## src/rtl/imem_pkg.sv

```systemverilog
// Shared constants for the instruction memory fetch unit.
//   DEFAULT_NOP_INSN : canonical NOP (addi x0,x0,0) used for fill and fault returns
//   FAULT_*          : response fault codes
//   StClear/StReady  : FSM state encodings
package imem_pkg;

  localparam logic [31:0] DEFAULT_NOP_INSN = 32'h0000_0013;

  localparam logic [1:0] FAULT_OK       = 2'b00;
  localparam logic [1:0] FAULT_MISALIGN = 2'b01;
  localparam logic [1:0] FAULT_RANGE    = 2'b10;

  typedef logic [0:0] state_t;
  localparam state_t StClear = 1'b0;
  localparam state_t StReady = 1'b1;

  // Misalignment wins when an address is both misaligned and out of range.
  function automatic logic [1:0] fault_code(input logic misalign, input logic out_of_range);
    if (misalign) begin
      return FAULT_MISALIGN;
    end else if (out_of_range) begin
      return FAULT_RANGE;
    end else begin
      return FAULT_OK;
    end
  endfunction

endpackage

```

## src/rtl/imem_ram.sv

```systemverilog
// DEPTH x 32 instruction storage.
//   clk, rst        : clock, synchronous active-high reset (read register only)
//   we/waddr/wdata  : synchronous write port
//   re/raddr/rdata  : registered read port; rdata updates only when re=1, read-first
module imem_ram #(
  parameter int unsigned DEPTH      = 128,
  parameter logic [31:0] RESET_DATA = 32'h0000_0013,
  localparam int unsigned IDX_W     = $clog2(DEPTH)
) (
  input  logic             clk,
  input  logic             rst,
  input  logic             we,
  input  logic [IDX_W-1:0] waddr,
  input  logic [31:0]      wdata,
  input  logic             re,
  input  logic [IDX_W-1:0] raddr,
  output logic [31:0]      rdata
);

  logic [31:0] mem_q [DEPTH];
  logic [31:0] rdata_q;

  always_ff @(posedge clk) begin
    if (we) begin
      mem_q[waddr] <= wdata;
    end
  end

  // Non-blocking read of mem_q returns the pre-write word on a same-edge write.
  always_ff @(posedge clk) begin
    if (rst) begin
      rdata_q <= RESET_DATA;
    end else if (re) begin
      rdata_q <= mem_q[raddr];
    end
  end

  assign rdata = rdata_q;

endmodule

```

## src/rtl/imem_fetch_unit.sv

```systemverilog
// Instruction memory with fetch handshake, boot-loader write port and fault reporting.
//   clk, rst                        : clock, synchronous active-high reset
//   fetch_req/fetch_addr/fetch_ready: fetch request, accepted when both req and ready are high
//   rsp_valid/rsp_insn/rsp_fault    : response one cycle after acceptance; insn/fault hold
//   load_we/load_idx/load_data      : loader word write (READY only)
//   load_ack/load_err               : one-cycle ack after each load strobe; err = index too big
//   init_done                       : NOP clear sweep has finished
module imem_fetch_unit
  import imem_pkg::*;
#(
  parameter int unsigned       ADDR_W    = 32,
  parameter int unsigned       DEPTH     = 128,
  parameter logic [ADDR_W-1:0] BASE_ADDR = '0,
  parameter logic [31:0]       NOP_INSN  = DEFAULT_NOP_INSN,
  localparam int unsigned      IDX_W     = $clog2(DEPTH)
) (
  input  logic              clk,
  input  logic              rst,
  input  logic              fetch_req,
  input  logic [ADDR_W-1:0] fetch_addr,
  output logic              fetch_ready,
  output logic              rsp_valid,
  output logic [31:0]       rsp_insn,
  output logic [1:0]        rsp_fault,
  input  logic              load_we,
  input  logic [IDX_W:0]    load_idx,
  input  logic [31:0]       load_data,
  output logic              load_ack,
  output logic              load_err,
  output logic              init_done
);

  state_t           state_q, state_d;
  logic [IDX_W-1:0] clr_idx_q, clr_idx_d;
  logic             rsp_valid_q;
  logic [1:0]       rsp_fault_q;
  logic             load_ack_q, load_err_q;

  logic [ADDR_W-1:0] off;
  logic              misalign, out_of_range;
  logic [1:0]        fault_d;
  logic              fetch_acc, load_acc, load_bad;
  logic              ram_we, ram_re;
  logic [IDX_W-1:0]  ram_waddr;
  logic [31:0]       ram_wdata, ram_rdata;

  assign fetch_ready = (state_q == StReady);
  assign init_done   = (state_q == StReady);

  // Address decode
  assign off          = fetch_addr - BASE_ADDR;
  assign misalign     = (fetch_addr[1:0] != 2'b00);
  assign out_of_range = (fetch_addr < BASE_ADDR) || ((off >> 2) >= ADDR_W'(DEPTH));
  assign fault_d      = fault_code(misalign, out_of_range);

  assign fetch_acc = fetch_req && fetch_ready;
  assign load_acc  = load_we && (state_q == StReady);
  assign load_bad  = (load_idx >= (IDX_W + 1)'(DEPTH));
  assign ram_re    = fetch_acc && (fault_d == FAULT_OK);

  always_comb begin
    state_d   = state_q;
    clr_idx_d = clr_idx_q;
    ram_we    = 1'b0;
    ram_waddr = load_idx[IDX_W-1:0];
    ram_wdata = load_data;
    if (state_q == StClear) begin
      // Clear sweep owns the write port until the last word is written.
      ram_we    = 1'b1;
      ram_waddr = clr_idx_q;
      ram_wdata = NOP_INSN;
      clr_idx_d = clr_idx_q + 1'b1;
      if (clr_idx_q == IDX_W'(DEPTH - 1)) begin
        state_d = StReady;
      end
    end else begin
      ram_we = load_acc && !load_bad;
    end
  end

  always_ff @(posedge clk) begin
    if (rst) begin
      state_q     <= StClear;
      clr_idx_q   <= '0;
      rsp_valid_q <= 1'b0;
      rsp_fault_q <= FAULT_OK;
      load_ack_q  <= 1'b0;
      load_err_q  <= 1'b0;
    end else begin
      state_q     <= state_d;
      clr_idx_q   <= clr_idx_d;
      rsp_valid_q <= fetch_acc;
      if (fetch_acc) begin
        rsp_fault_q <= fault_d;
      end
      load_ack_q <= load_acc;
      load_err_q <= load_acc && load_bad;
    end
  end

  imem_ram #(
    .DEPTH      (DEPTH),
    .RESET_DATA (NOP_INSN)
  ) u_ram (
    .clk   (clk),
    .rst   (rst),
    .we    (ram_we),
    .waddr (ram_waddr),
    .wdata (ram_wdata),
    .re    (ram_re),
    .raddr (off[IDX_W+1:2]),
    .rdata (ram_rdata)
  );

  // Faulted fetches never read the RAM, so the NOP substitution happens here.
  assign rsp_valid = rsp_valid_q;
  assign rsp_fault = rsp_fault_q;
  assign rsp_insn  = (rsp_fault_q != FAULT_OK) ? NOP_INSN : ram_rdata;
  assign load_ack  = load_ack_q;
  assign load_err  = load_err_q;

endmodule

```

## config.mk

```make
export PLATFORM = ihp-sg13g2
export DESIGN_NAME = imem_fetch_unit
export DESIGN_NICKNAME = d
export VERILOG_FILES = /design/src/rtl/imem_pkg.sv /design/src/rtl/imem_ram.sv /design/src/rtl/imem_fetch_unit.sv
export SDC_FILE = /design/constraint.sdc
export NUM_CORES = 2
export LEC_CHECK = 0
export BUFFER_PORTS_ARGS = -buffer_cell sg13g2_buf_2
export CAP_MARGIN = 15
export CORE_AREA = 25 25 798 801
export CTS_CLUSTER_DIAMETER = 40
export DETAILED_ROUTE_END_ITERATION = 12
export DIE_AREA = 0 0 823 826
export PLACE_DENSITY = 0.8
export SYNTH_ARGS = -nofsm -noshare
export SYNTH_HDL_FRONTEND = slang
export SYNTH_SLANG_ARGS = --single-unit
```

## constraint.sdc

```tcl
create_clock -name clk -period 2.5 [get_ports clk]
set_input_delay 0.5 -clock clk [delete_from_list [all_inputs] [get_ports clk]]
set_output_delay 0.5 -clock clk [all_outputs]
set_load 0.005 [all_outputs]
```

==> qor.yml <==
run_status:
  outcome: "complete, but fails checks"
  violations: "fanout limit, setup timing"
placed_design:
  dpl_cell_area_sq_um: 395000
  dp.cells: 22800
  numPortBuffers: 114
  hpwlAfterDp_microns: 691000
  gpl.final_weighted_congestion: 0.579
yosys:
  synth_cell_types: 38
  ys.warnings.count: 1
  syn_area_sq_um: 357000
  ys_seq_area_share_pct: 56.8
  ys_seq_elements: 4141
  syn_avg_cell_area_sq_um: 21.1
  synthCells: 16900
grt:
  grt_overflow_total: 0
  grt_usage_pct: 18.2
  antenna_found_initial: 15
  first_global_vias: 157000
  grt_pass1_wl_microns: 1410000
  grt_max_degree: 17
power:
  pwr_density_cell_nw_per_um2: 417
  p_sw_share_pct: 16.2
  total_power_mw: 186
  p_switching_mw: 30.1
  seq_power_share_pct: 48.7
  p_int_mw: 156
  pwr-share-comb_pct: 3.2
  leakage_nw: 13500
  p_clk_share_pct: 48.1
  peakVddDrop_v: 0.0292
layout:
  fin_area_sq_um: 446000
  drive_gt1_share_pct: 12.8
  nNetsFinal: 23700
  area.growth.synth_to_final_pct: 25.0
  n_fill_cell: 20600
  instances_no_fill: 24200
route:
  wl_microns: 999000
  drc: 0
  drt_iter0_drc: 17800
  wl_per_cell_microns: 41.2
  antenna_left: 0
  vias: 167000
  drtPass1Iterations: 7
  vias_per_cell: 6.91
cts:
  clk_pin_slew_ps: 30
  cts_tree: "built"
  clk_latency_ps: 580
  clk_path_buf_depth: 5
  cts_setup_buffers: 0
  h-tree-depth: 7
  root_buffer: "buf_16"
  clock-sinks: 4141
  cts_buffers: 898
timing:
  hold_slack_ps: 276
  slew_headroom_pct: 52.4
  finalCritPeriodShare_pct: 103
  fin_crit_ps: 2560
  finalSetupViolCount: 2
  hold_viol: 0
  drv_fanout: 6
  drv_slew: 0
  finClkSkew_ps: 15.7
  fmax_ghz: 0.390
  rsz0062_at_grt: "false"
  fin_ws_ps: -64.6
  worstMarginPinSlew_ps: 1190
setup_path:
  crit_type: "in2reg"
  startpoint_type: "input pin"
  cp_top_family: "buffers and inverters"
  critPathRequiredTime_ps: 2920
  crit_slowest_cell: "a221oi_1"
  cp_max_fo: 8
  cpPeakStageDelay_ps: 380
  crit_path_frequent_cell: "a221oi_1"
  end_kind: "flip-flop"
  worst-path-buf-inv: 8
  crit_arrival_ps: 2990
  path_cells: "buf_2 -> buf_16 -> buf_8 -> buf_1 -> buf_8 -> buf_2 -> mux4_1 -> a221oi_1 -> a221oi_1 -> buf_4 -> nand4_1 -> buf_4 -> a221oi_1"
floorplanning:
  pin_count: 115
  row_count: 204
  taps: 0
  die_area_sq_um: 680000
  core_area_sq_um: 596000
  die_h_microns: 826
  start_util_pct: 59.9
  die_w_microns: 823
hold_path:
  min_path_type: "in2reg"
job:
  maxCapViolCount: 0
==> sequential cells by signal, indices dropped and copies added, names as in the netlist <==
| name | count |
|---|---|
| clr_idx_q | 7 |
| fetch_ready | 1 |
| load_ack | 1 |
| load_err | 1 |
| rsp_fault | 2 |
| rsp_valid | 1 |
| u_ram.mem_q | 4096 |
| u_ram.rdata | 32 |
==> cells by family after synthesis <==
| logic type | synth area share (%) |
|---|---|
| flops | 56.8 |
| buf+inv | 8.32 |
| simple gates | 10.7 |
| other cells | 0.00203 |
| mux | 12.2 |
| compound gates | 11.9 |
| xor+xnor | 0.0244 |
==> cells in the final DEF (no fill, tap or decap), drive strengths merged <==
cell type	n
buf	4699
nand2	4417
o21ai	4284
dfrbpq	4141
tiehi	4141
mux4	1050
inv	334
mux2	194
nor2	147
nand2b	130
a22oi	117
a21oi	86
a221oi	85
and2	73
nand3	63
nor3	57
nand4	37
nor2b	35
nor4	33
or2	19
antennanp	18
a21o	17
or3	10
and3	9
and4	8
nand3b	6
dlygate4sd3	5
or4	4
xnor2	4
xor2	2
==> cells in the mapped netlist (all sizes together) <==
| cell | count | share of area [%] |
|---|---|---|
| nand2 | 4417 | 9.1 |
| o21ai | 4284 | 11 |
| dfrbpq | 4141 | 57 |
| buf | 1860 | 8.3 |
| mux4 | 1050 | 11 |
| mux2 | 194 | 0.99 |
| nor2 | 147 | 0.31 |
| nand2b | 130 | 0.33 |
| a22oi | 117 | 0.36 |
| a21oi | 86 | 0.22 |
| a221oi | 85 | 0.35 |
| and2 | 73 | 0.19 |
| nand3 | 63 | 0.16 |
| nor3 | 57 | 0.14 |
| nand4 | 37 | 0.11 |
| nor2b | 35 | 0.090 |
| nor4 | 33 | 0.11 |
| inv | 26 | 0.042 |
| or2 | 19 | 0.048 |
| a21o | 17 | 0.061 |
| or3 | 10 | 0.036 |
| and3 | 9 | 0.032 |
| and4 | 8 | 0.033 |
| nand3b | 6 | 0.021 |
| or4 | 4 | 0.016 |
| xnor2 | 4 | 0.016 |
| xor2 | 2 | 0.0081 |
| tiehi | 1 | 0.0020 |
==> metrics by stage <==
step	utilization, %	setup TNS, ps	setup WS [ps]
floorplan	-	0	730
global placement	66.3	-5360	-488
detailed placement	66.3	-8690	-618
CTS	74.9	0	15.5
global route	74.9	0	5.98
finish	74.9	-77.8	-64.6
==> metal layers <==
metal   GRT usage, %  wire length, microns
Metal2          42.6                443000
Metal3          27.3                413000
Metal5         0.330                  9610
Metal4          4.42                133000
==> path summary, 6_finish.rpt <==
kind	startpoint	endpoint	slack, ps	depth (start not counted)
setup reg to reg	fetch_ready	u_ram.mem_q[29][2]	0	7
hold reg to reg	u_ram.mem_q[112][18]	u_ram.mem_q[112][18]	280	2
hold / removal	load_data[23]	u_ram.mem_q[75][23]	280	4
setup / recovery	fetch_addr[4]	u_ram.rdata[28]	-60	13
==> worst register-to-register path, stage by stage, from the launching register on <==
cell	delay, ps
dfrbpq_1	290
buf_2	200
buf_1	180
nand2_1	950
buf_2	340
buf_8	120
buf_2	140
o21ai_1	130
==> final cells by class <==
| class | instances | area [sq um] | share of cell area (%) |
|---|---|---|---|
| sequential | 4141 | 203000 | 45.5 |
| multi-input combinational | 10900 | 124000 | 27.9 |
| clock buffer | 1139 | 48700 | 10.9 |
| timing repair buffer | 3565 | 37600 | 8.43 |
| tie | 4141 | 30100 | 6.74 |
| clock inverter | 308 | 2250 | 0.505 |
| inverter | 26 | 151 | 0.0338 |
| antenna | 18 | 98.0 | 0.0220 |
==> repair_timing <==
item                                    CTS  global route
resized for setup                         4             2
hold buffers                              5             0
hold endpoints to repair                  5             0
pin swaps                                 1             0
endpoints found under the setup margin   37             2
==> power by group through the flow <==
stage                     Sequential, mW  Combinational (mW)  Clock (mW)
after floorplan                     91.2                4.13           0
after global placement              91.3                5.49           0
after detailed placement            91.3                5.54           0
after CTS                           90.6                5.64        88.7
after global routing                90.6                6.25        91.5
final                               90.6                6.04        89.5
Power figures use the tool's default switching activity.
